File: config.mk
export PLATFORM = asap7
export DESIGN_NAME = seq_shift_unit
export DESIGN_NICKNAME = d
export VERILOG_FILES = /design/src/rtl/seq_shift_unit.sv
export SDC_FILE = /design/constraint.sdc
export NUM_CORES = 1
export LEC_CHECK = 0
export BUFFER_PORTS_ARGS = -buffer_cell BUFx2_ASAP7_75t_R
export CAP_MARGIN = 20
export CORE_UTILIZATION = 50
export CORNER = BC
export DETAILED_ROUTE_END_ITERATION = 10
export GPL_TIMING_DRIVEN = 0
export PLACE_DENSITY = 0.83
export SLEW_MARGIN = 25
export SYNTH_ARGS = -nofsm -noshare
export SYNTH_HDL_FRONTEND = slang
export SYNTH_SLANG_ARGS = --single-unit
File: constraint.sdc
# times in ps, capacitances in fF
create_clock -name clk -period 231 [get_ports clk]
set_clock_uncertainty 5 [all_clocks]
set_input_delay 46.2 -clock clk [delete_from_list [all_inputs] [get_ports clk]]
set_output_delay 46.2 -clock clk [all_outputs]
set_load 3 [all_outputs]
File: src/rtl/seq_shift_unit.sv
// Multi-cycle shift/rotate engine with valid/ready handshakes and status flags.
// Define SEQ_SHIFT_FAST_EN to perform up to four bit-steps per clock in SHIFT.
module seq_shift_unit #(
  parameter int WIDTH   = 8,
  parameter int SHAMT_W = 4
) (
  input  logic               clk,
  input  logic               rst_n,
  input  logic               in_valid,
  output logic               in_ready,
  input  logic [WIDTH-1:0]   data_in,
  input  logic [3:0]         shift_op,
  input  logic [SHAMT_W-1:0] shamt,
  output logic               out_valid,
  input  logic               out_ready,
  output logic [WIDTH-1:0]   data_out,
  output logic               carry_out,
  output logic               zero_out,
  output logic               neg_out,
  output logic               busy
);

  typedef enum logic [1:0] {IDLE, SHIFT, DONE} state_t;

  localparam logic [3:0] OP_LSL = 4'b0001;
  localparam logic [3:0] OP_LSR = 4'b0010;
  localparam logic [3:0] OP_ROR = 4'b0011;
  localparam logic [3:0] OP_ROL = 4'b0100;
  localparam logic [3:0] OP_ASR = 4'b0101;

`ifdef SEQ_SHIFT_FAST_EN
  localparam int STEPS_PER_CLK = 4;
`else
  localparam int STEPS_PER_CLK = 1;
`endif

  state_t               state_q, state_d;
  logic [WIDTH-1:0]     data_q, data_d;
  logic [SHAMT_W-1:0]   count_q, count_d;
  logic [3:0]           op_q, op_d;
  logic                 carry_q, carry_d;

  function automatic logic is_shift_op(input logic [3:0] op);
    return (op == OP_LSL) || (op == OP_LSR) || (op == OP_ROR) ||
           (op == OP_ROL) || (op == OP_ASR);
  endfunction

  // One 1-bit step; returns {carry, data}.
  function automatic logic [WIDTH:0] step1(input logic [3:0] op, input logic [WIDTH-1:0] d);
    logic [WIDTH:0] r;
    case (op)
      OP_LSL:  r = {d[WIDTH-1], d[WIDTH-2:0], 1'b0};
      OP_LSR:  r = {d[0], 1'b0, d[WIDTH-1:1]};
      OP_ROR:  r = {d[0], d[0], d[WIDTH-1:1]};
      OP_ROL:  r = {d[WIDTH-1], d[WIDTH-2:0], d[WIDTH-1]};
      OP_ASR:  r = {d[0], d[WIDTH-1], d[WIDTH-1:1]};
      default: r = {1'b0, d};
    endcase
    return r;
  endfunction

  // NOTE: sequential state uses non-blocking assignments so every register
  // samples the pre-edge values, independent of process ordering.
  always_ff @(posedge clk or negedge rst_n) begin
    if (!rst_n) state_q <= IDLE;
    else        state_q <= state_d;
  end

  always_comb begin
    state_d = state_q;
    case (state_q)
      IDLE:    if (in_valid)
                 state_d = (shamt == '0 || !is_shift_op(shift_op)) ? DONE : SHIFT;
      SHIFT:   if (count_d == '0) state_d = DONE;
      DONE:    if (out_ready) state_d = IDLE;
      default: state_d = IDLE;
    endcase
  end

  always_comb begin
    in_ready  = (state_q == IDLE);
    out_valid = (state_q == DONE);
    busy      = (state_q != IDLE);
  end

  // NOTE: every combinational output is given a default before the case so
  // no path leaves it unassigned, which would infer a latch.
  always_comb begin
    data_d  = data_q;
    count_d = count_q;
    op_d    = op_q;
    carry_d = carry_q;
    case (state_q)
      IDLE: if (in_valid) begin
        data_d  = data_in;
        count_d = shamt;
        op_d    = shift_op;
        carry_d = 1'b0;
      end
      SHIFT: begin
        for (int i = 0; i < STEPS_PER_CLK; i++) begin
          if (count_d != '0) begin
            {carry_d, data_d} = step1(op_q, data_d);
            count_d           = count_d - SHAMT_W'(1);
          end
        end
      end
      default: ;
    endcase
  end

  // NOTE: all datapath registers are reset so an abort mid-shift leaves the
  // outputs in a defined, all-zero state.
  always_ff @(posedge clk or negedge rst_n) begin
    if (!rst_n) begin
      data_q  <= '0;
      count_q <= '0;
      op_q    <= '0;
      carry_q <= 1'b0;
    end else begin
      data_q  <= data_d;
      count_q <= count_d;
      op_q    <= op_d;
      carry_q <= carry_d;
    end
  end

  assign data_out  = data_q;
  assign carry_out = carry_q;
  // Zero flag qualified by DONE so it stays low out of reset.
  assign zero_out  = (state_q == DONE) && (data_q == '0);
  assign neg_out   = data_q[WIDTH-1];

endmodule

==> metrics.csv, run 1 <==
stage,metric,value,unit
setup_path,r2r_setup_slack,17,ps
placed_design,dp_hpwl,334,um
run,drv_cap,0,
drt,finalWirelength,418,um
global_routing,grt_overflow_total,0,
die,die-area,71.3,um2
global_routing,grt_pass1_wl,667,um
clock_network,path_clk_slew,26,ps
final_layout,final_cell_mix,"BUFx2 (39), INVx1 (20), DFFASRHQNx1 (19), TIEHIx1 (19), NAND2x1 (11)",
clock_network,clock_latency,35,ps
yosys,yosysUniqueCellTypes,37,
clock_network,cts_setup_buffers,0,
drt,viasPerCell,6.68,
setup_path,crit_path_cell_trace,BUFx6f > INVx2 > AND2x2 > AND3x1 > BUFx2,
setup_path,slowest_stage,DFFASRHQNx1,
final_layout,diodes,0,
die,num_rows,23,
die,initial_utilization,52.5,%
sta,finalCritPeriodShare,94.2,%
sta,post-route-min-period,217,ps
status,status,finished clean,
setup_path,crit_type,reg2out,
clock_network,cts.path.max_buffers,2,
sta,setup_viol_count_final,0,
final_layout,drive_gt1_share,43.9,%
setup_path,startpoint_type,flip-flop,
final_layout,stdcell_count,258,
global_routing,first_global_vias,1582,
drt,first_pass_iters,2,
yosys,seq_area_frac_synth,34.7,%
setup_path,endpoint_kind,primary output,
die,die_w,8.45,um
pwr,p_per_area,38700,nW/um2
yosys,synth_area,20.8,um2
clock_network,tritoncts,built,
setup_path,startpoint,state_q[1],
global_routing,grt_max_degree,20,
drt,vias,1724,
yosys,syn-mean-instance-area,0.132,um2
drt,drcViolationCount,0,
setup_path,cp_max_fo,9,
placed_design,io_buffer_count,33,
final_layout,layout.nets,233,
final_layout,syn2layout_area_growth,23.3,%
clock_network,clock_sinks,19,
die,core,39.6,um2
clock_network,htree_levels,1,
pwr,power_leakage,13.2,nW
clock_network,cts_hold_buf,0,
hold_path,hold_class,in2async,
sta,fmax,4600,MHz
die,io_pins,34,
final_layout,layout.cells.most_common,BUFx2,
yosys,synth_top_flop_cell,DFFASRHQNx1,
sta,finalHoldViolCount,0,
clock_network,cts_buffers,3,
yosys,ys_ff_latch,19,
placed_design,place_congestion,0.484,
sta,finalMaxSlewViolations,0,
clock_network,cts_resized,0,
drt,drt_iter0_markers,51,
placed_design,place_inst,254,
drt,wl_per_cell,1.62,um
global_routing,grtUsageTotal,7.48,%
die,die_h,8.45,um
sta,tightestPinTransition,61.6,ps
setup_path,arrival,166,ps
sta,rsz0062_at_grt,no,
setup_path,r2r-start,op_q[3],
clock_network,root_buffer,BUFx2,
drt,detail-route-antenna-nets,0,
setup_path,required,180,ps
sta,fin_setup_tns,0,ps
yosys,yosysWarnings,1,
yosys,synthArstFlopShare,100,%
setup_path,max_stage_delay,46,ps
pwr,peakVddDrop,10.5,mV
yosys,syn_inst,157,
sta,slew_headroom,80.8,%
[layer usage]
| metal | GRT usage, % | share of wire (%) | up-vias | wire length [um] |
|---|---|---|---|---|
| M6 | 0 | 0 | 0 | 0 |
| M4 | 1.92 | 9.8 | 29 | 41 |
| M7 | 0 | 0 | - | 0 |
| M2 | 17.1 | 36 | 926 | 150 |
| M1 | - | - | 652 | - |
| M5 | 3.15 | 5.7 | 0 | 24 |
| M3 | 14.5 | 48 | 117 | 201 |
[final cells by class]
class                      instances  area (um2)
fill                             250        14.0
timing repair buffer              33        2.41
tap                               46        1.34
clock inverter                     1      0.0875
clock buffer                       3       0.219
sequential                        19        7.20
multi-input combinational        104        11.4
tie                               19       0.831
buffer                            11        1.09
inverter                          22        1.01
[worst paths after layout]
kind                       cells past startpoint           to
max                                            5     zero_out
min                                            1  data_out[4]
max reg2reg                                    8  data_out[3]
min reg2reg                                    1  data_out[7]
max in group asynchronous                      1   count_q[3]
min in group clk                               2   count_q[0]
[metrics by stage]
stage               utilization, %  hold slack, ps  setup slack, ps  cell area (um2)  total power, mW
finish                        64.7            9.96             13.5             25.6            0.991
global route                  64.7            9.02             8.19             25.6             1.02
CTS                           64.7            9.83             13.6             25.6            0.991
detailed placement            64.0            43.0             23.6             25.3            0.930
global placement              64.0            41.8             25.1             25.3            0.924
floorplan                        -            24.3             34.9             21.6            0.820
[worst max-delay path, delay by kind of cell (launching register included)]
| kind | cells | cell delay [ps] |
|---|---|---|
| AND/OR/NAND/NOR | 2 | 35 |
| buffers and inverters | 3 | 48 |
| flip-flops | 1 | 46 |
[where the power goes]
group / internal (mW) / total (mW) / switching, mW
clock: 0.0206 / 0.0631 / 0.0425
sequential: 0.212 / 0.290 / 0.0785
combinational: 0.315 / 0.637 / 0.322
total: 0.548 / 0.991 / 0.443
[cell usage after synthesis, types with 2 or more instances]
library cell   n  share of area [%]
BUFx6f         3                2.1
AO22x1         2                1.3
BUFx2          3                1.1
OR4x1          2               0.98
OR3x1          6                2.5
AND4x1         5                2.5
AO222x2        2                1.7
AND3x1         4                1.7
XNOR2x2        2                1.5
OR5x1          2                1.1
OA21x2         9                4.4
AND2x2         7                2.9
OAI21x1        8                4.5
NOR2x1         3                1.3
DFFASRHQNx1   19                 35
AOI21x1        2                1.1
AO32x1         2                1.1
INVx1         20                4.2
BUFx3          5                2.1
OA22x2         7                4.9
OAI22x1        2                1.4
OR2x2          2               0.84
AO21x1         9                3.8
OA211x2        8                4.5
NAND2x1       11                4.6
[kinds of logic after synthesis]
kind of cell    Yosys count  share of synthesized area [%]
compound gates           54                           31.0
simple gates             48                           22.5
buf+inv                  33                           10.1
flops                    19                           34.7
xor+xnor                  2                           1.54
other cells               1                          0.211
[flip-flops by register name, indices dropped and copies added, names as in the netlist]
register   cells
data_out       8
state_q        2
count_q        4
carry_out      1
op_q           4
Note: power is estimated with default switching activity, not from simulation.
==> inputs of run 2 (changes only) <==
Settings changed: ABC_AREA from default to 1, PLACE_DENSITY 0.83 to 0.82, SLEW_MARGIN 25 to 10.
==> metrics.csv, run 2 <==
stage,metric,value,unit,change
die,num_rows,25,,+8.7%
sta,finalHoldViolCount,0,,unchanged
global_routing,first_global_vias,1782,,+13%
setup_path,crit_type,reg2out,,
yosys,syn_inst,194,,+24%
placed_design,io_buffer_count,33,,unchanged
final_layout,finish.utilization,63.0,%,-1.8 points
setup_path,arrival,173,ps,+7 ps
drt,drt_iter0_markers,27,,-47%
clock_network,tritoncts,built,,
die,io_pins,34,,unchanged
clock_network,cts_hold_buf,0,,unchanged
drt,first_pass_iters,2,,unchanged
sta,finalMaxSlewViolations,0,,unchanged
global_routing,grt_pass1_wl,790,um,+18%
yosys,synth_area_leader_cell,DFFASRHQNx1,,
final_layout,largest_reg_flops,8,,unchanged
final_layout,layout.cells.most_common,BUFx2,,
final_layout,final_cell_mix,"BUFx2 (41), OAI21x1 (30), INVx1 (25)",,
sta,tightestPinTransition,72.6,ps,+11.0 ps
final_layout,syn2layout_area_growth,20.6,%,
die,initial_utilization,52.2,%,-0.29 points
yosys,yosys-top-cells-area,"DFFASRHQNx1 (29%), OAI21x1 (14%), NOR2x1 (7.5%), NAND3x1 (6.5%), NAND2x1 (6.4%)",,
clock_network,cts.path.max_buffers,2,,unchanged
yosys,synth_top_area_share,29.3,%,-5.3 points
die,die_w,9.01,um,+6.6%
placed_design,dp_hpwl,376,um,+13%
clock_network,clock_latency,34,ps,about the same
status,status,finished clean,,
hold_path,hold_class,in2async,,
clock_network,clock_sinks,19,,unchanged
yosys,yosysWarnings,1,,unchanged
clock_network,path_clk_slew,25,ps,about the same
die,die_h,9.01,um,+6.6%
setup_path,endpoint_kind,primary output,,
global_routing,grt_overflow_total,0,,unchanged
clock_network,htree_levels,1,,unchanged
yosys,yosysUniqueCellTypes,30,,-19%
yosys,ys_ff_latch,19,,unchanged
pwr,power.total,1.17,mW,+18%
sta,setup_viol_count_final,0,,unchanged
sta,slew_headroom,77.3,%,-3.4 points
clock_network,root_buffer,BUFx2,,
drt,wl_per_cell,1.54,um,-4.8%
yosys,syn-mean-instance-area,0.127,um2,-4.4%
drt,viasPerCell,6.19,,-7.4%
final_layout,fillers,270,,+8.0%
drt,vias,1850,,+7.3%
drt,detail-route-antenna-nets,0,,unchanged
clock_network,cts_buffers,3,,unchanged
yosys,synth_common_cells,"OAI21x1 (30), INVx1 (25), NOR2x1 (21), DFFASRHQNx1 (19), NAND2x1 (18)",,
sta,fin_setup_tns,0,ps,unchanged
drt,drcViolationCount,0,,unchanged
yosys,yosysMostFrequentCell,OAI21x1,,
sta,finalCritPeriodShare,97.2,%,+3.0 points
yosys,seq_area_frac_synth,29.3,%,-5.3 points
setup_path,startpoint_type,flip-flop,,
setup_path,required,180,ps,about the same
placed_design,place_congestion,0.542,,+12%
sta,post-route-min-period,225,ps,+7.01 ps
global_routing,grt_max_degree,20,,unchanged
yosys,synth_top_flop_cell,DFFASRHQNx1,,
die,die-area,81.1,um2,+14%
sta,fmax,4450,MHz,-3.1%
final_layout,diodes,0,,unchanged
global_routing,grtUsageTotal,7.68,%,+0.20 points
yosys,synthArstFlopShare,100,%,unchanged
die,core,47.0,um2,+19%
pwr,peakVddDrop,7.31,mV,-30%
yosys,synth_area,24.6,um2,+18%
final_layout,drive_gt1_share,26.9,%,-17 points
pwr,power_leakage,14.6,nW,+10%
setup_path,cp_max_fo,11,,+2
final_layout,layout.nets,270,,+16%
pwr,p_per_area,39600,nW/um2,+2.3%
sta,rsz0062_at_grt,no,,
drt,finalWirelength,461,um,+10%
run,drv_cap,0,,unchanged
[run 2: changes by cell type after synthesis, moves of 4 or more]
| cell | delta |
|---|---|
| OA21x2 | -9 |
| NOR2x1 | +18 |
| OR3x1 | -5 |
| OA211x2 | -8 |
| OA22x2 | -7 |
| NAND3x1 | +9 |
| NOR2x2 | +4 |
| NAND2x1 | +7 |
| INVx1 | +5 |
| AO21x1 | +5 |
| NAND2x2 | +4 |
| BUFx3 | -4 |
| AOI21x1 | +9 |
| OAI21x1 | +22 |
[run 2: where the power goes]
group / internal [mW] / switching, mW
Clock: 0.0232 / 0.0396
Combinational: 0.297 / 0.537
Sequential: 0.209 / 0.0661
Total: 0.529 / 0.643
[run 2: worst max-delay path, stage by stage (launching register included)]
cell and delay, ps:
DFFASRHQNx1 45, BUFx4f 20, INVx5 13, NOR2x2 12, AND5x1 30, BUFx2 17
[run 2: metrics by stage]
stage / area, um2 / hold slack, ps / cells / setup WS (ps)
floorplan: 25.3 / 24.3 / 212 / 24.7
global placement: 29.2 / 33.2 / 295 / 14.0
finish: 29.6 / 11.3 / 299 / 6.49
detailed placement: 29.2 / 33.4 / 295 / 13.8
CTS: 29.6 / 11.9 / 299 / 2.20
global route: 29.6 / 10.1 / 299 / 0.870
[run 2: logic make-up after synthesis]
group                  share of synthesized area, %
AND/OR/NAND/NOR                                33.8
AO/OA/AOI/OAI                                  27.1
buffers and inverters                          8.25
flip-flops                                     29.3
XOR/XNOR                                       1.31
other                                         0.178
[run 2: worst paths after layout]
check,startpoint,endpoint,slack (ps),cells after the start
max in group asynchronous,rst_n,op_q[2],194,1
worst max register to register,state_q[1],data_out[7],12,8
worst min-delay path,rst_n,data_out[3],11,1
worst max-delay path,state_q[0],zero_out,6,5
min in group clk,shift_op[0],op_q[0],18,2
worst min register to register,carry_out,carry_out,34,1
[run 2: final cells by class]
| type | instances | area (um2) | share of cell area (%) |
|---|---|---|---|
| repair buffers | 34 | 2.49 | 8.42 |
| inverters | 29 | 1.50 | 5.07 |
| clock buffers | 4 | 0.292 | 0.985 |
| well taps | 50 | 1.46 | 4.92 |
| plain buffers | 6 | 0.496 | 1.67 |
| multi-input cells | 138 | 15.3 | 51.8 |
| flip-flops and latches | 19 | 7.20 | 24.3 |
| tie cells | 19 | 0.831 | 2.81 |
[run 2: repair_timing]
item | in CTS | in global routing
gates resized for setup | 2 | 2
gates cloned | 0 | 0
setup endpoints to repair | 2 | 1
endpoints found under the hold margin | 0 | 0
setup buffers | 1 | 0
[run 2: routing by layer]
layer	wire length [um]	part of all wire, %	track usage, %	vias to the layer above
M1	-	-	-	728
M2	164	36	16.8	1002
M3	231	50	15.8	104
M4	49	11	2.03	16
M5	16	3.5	2.73	0
M6	0	0	0	0
M7	0	0	0	-
==> inputs of run 3 (changes only) <==
Settings changed: CORE_ASPECT_RATIO from default to 1.75.
==> metrics.csv, run 3 (synthesis results as in run 2) <==
stage,metric,value,unit,change
status,status,finished clean,,
clock_network,tritoncts,built,,
setup_path,critical-path-top-delay-family,buffers and inverters,,
placed_design,place_inst,313,,+6.1%
run,drv_cap,0,,unchanged
pwr,power.total,1.17,mW,-0.16%
setup_path,endpoint_kind,primary output,,
sta,setup_slack,7.94,ps,+1.44 ps
die,die_h,11.3,um,+25%
sta,setup_viol_count_final,0,,unchanged
drt,routed-wl-m4,32,um,-35%
setup_path,crit_type,reg2out,,
setup_path,slowest_stage,DFFASRHQNx1,,
clock_network,clock_latency,34,ps,about the same
placed_design,io_buffer_count,33,,unchanged
setup_path,r2r_cells,8,,unchanged
setup_path,startpoint_type,flip-flop,,
die,initial_utilization,51.1,%,-1.2 points
drt,detail-route-antenna-nets,0,,unchanged
global_routing,first_global_vias,1827,,+2.5%
drt,viasPerCell,5.56,,-10%
drt,first_pass_iters,2,,unchanged
setup_path,r2r_end,data_out[5],,
setup_path,worst-path-stages,5,,unchanged
setup_path,path_buf_inv,3,,unchanged
final_layout,stdcell_count,317,,+6.0%
placed_design,place_congestion,0.478,,-12%
final_layout,final_cell_area,30.2,um2,+1.8%
final_layout,largest_reg_flops,8,,unchanged
die,io_pins,34,,unchanged
final_layout,syn2layout_area_growth,22.8,%,
drt,drcViolationCount,0,,unchanged
drt,drt_iter0_markers,6,,-78%
setup_path,arrival,172,ps,about the same
die,core,48.1,um2,+2.3%
setup_path,max_stage_delay,46,ps,about the same
final_layout,fillers,281,,+4.1%
final_layout,layout.cells.most_common,BUFx2,,
setup_path,crit_path_cell_trace,BUFx6f > INVx4 > NOR2x2 > AND5x1 > BUFx2,,
clock_network,clock_sinks,19,,unchanged
sta,slew_headroom,77.0,%,-0.31 points
die,num_rows,34,,+36%
sta,tightestPinTransition,73.6,ps,+1.00 ps
setup_path,r2r_setup_slack,14,ps,+2 ps
pwr,power_leakage,14.6,nW,+0.43%
drt,m2Wirelength,127,um,-23%
placed_design,pre_cts_ws,13.5,ps,-0.327 ps
setup_path,startpoint,state_q[0],,
final_layout,layout.nets,270,,unchanged
drt,finalWirelength,464,um,+0.65%
pwr,peakVddDrop,13.4,mV,+84%
sta,post-route-min-period,223,ps,-1.44 ps
global_routing,grt_pass1_wl,771,um,-2.4%
final_layout,drive_gt1_share,26.9,%,unchanged
clock_network,cts_hold_buf,0,,unchanged
drt,vias,1764,,-4.6%
sta,finalCritPeriodShare,96.6,%,-0.62 points
clock_network,htree_levels,1,,unchanged
drt,wl_per_cell,1.46,um,-5.1%
die,die_w,7.30,um,-19%
sta,rsz0062_at_grt,no,,
sta,fin_setup_tns,0,ps,unchanged
clock_network,cts.path.max_buffers,2,,unchanged
hold_path,hold_class,in2async,,
die,die-area,82.2,um2,+1.4%
final_layout,diodes,0,,unchanged
clock_network,path_clk_slew,25,ps,about the same
final_layout,final_cell_mix,"BUFx2 (41), OAI21x1 (30), INVx1 (25)",,
sta,finalHoldViolCount,0,,unchanged
placed_design,dp_hpwl,405,um,+7.7%
placed_design,place_area,29.7,um2,+1.8%
sta,fmax,4480,MHz,+0.65%
setup_path,r2r-start,state_q[1],,
drt,m3_length,283,um,+23%
global_routing,grt_max_degree,20,,unchanged
pwr,p_per_area,38800,nW/um2,-2.0%
global_routing,grtUsageTotal,7.48,%,-0.20 points
clock_network,root_buffer,BUFx2,,
setup_path,required,180,ps,about the same
clock_network,cts_buffers,3,,unchanged
global_routing,grt_overflow_total,0,,unchanged
setup_path,cp_max_fo,11,,unchanged
sta,finalMaxSlewViolations,0,,unchanged
## run 3: layout make-up
class / instances / area, um2 / share of cell area (%)
timing repair buffer: 34 / 2.49 / 8.27
tie: 19 / 0.831 / 2.76
buffer: 6 / 0.525 / 1.74
clock buffer: 4 / 0.292 / 0.967
multi-input combinational: 138 / 15.3 / 50.9
inverter: 29 / 1.49 / 4.93
sequential: 19 / 7.20 / 23.9
tap: 68 / 1.98 / 6.58
## run 3: what timing repair did
action | CTS | global route
gates resized for setup | 2 | 2
setup buffers | 1 | 0
pin swaps | 0 | 0
cloned | 0 | 0
setup endpoints to repair | 2 | 1
## run 3: how the worst max path moves through the flow
stage                   to  slack [ps]
6_report          zero_out           8
5_1_grt           zero_out           2
4_1_cts           zero_out           2
3_5_place_dp   data_out[5]          13
3_3_place_gp   data_out[5]          14
2_1_floorplan  data_out[0]          25
## run 3: layer usage
| metal | global-route usage [%] | part of all wire (%) |
|---|---|---|
| M7 | 0 | 0 |
| M6 | 0 | 0 |
| M5 | 2.64 | 4.3 |
| M4 | 1.57 | 6.9 |
| M3 | 18.9 | 61 |
| M2 | 12.3 | 27 |
## run 3: report_power, final
part | total [mW] | switching [mW] | internal (mW)
combinational | 0.832 | 0.534 | 0.298
sequential | 0.275 | 0.0661 | 0.209
clock | 0.0624 | 0.0392 | 0.0232
total | 1.17 | 0.639 | 0.530
## run 3: through the flow
stage               hold WS (ps)  util, %
floorplan                   24.3        -
global placement            33.0     61.8
CTS                         12.4     62.6
global route                12.7     62.7
finish                      12.4     62.7
detailed placement          33.5     61.8
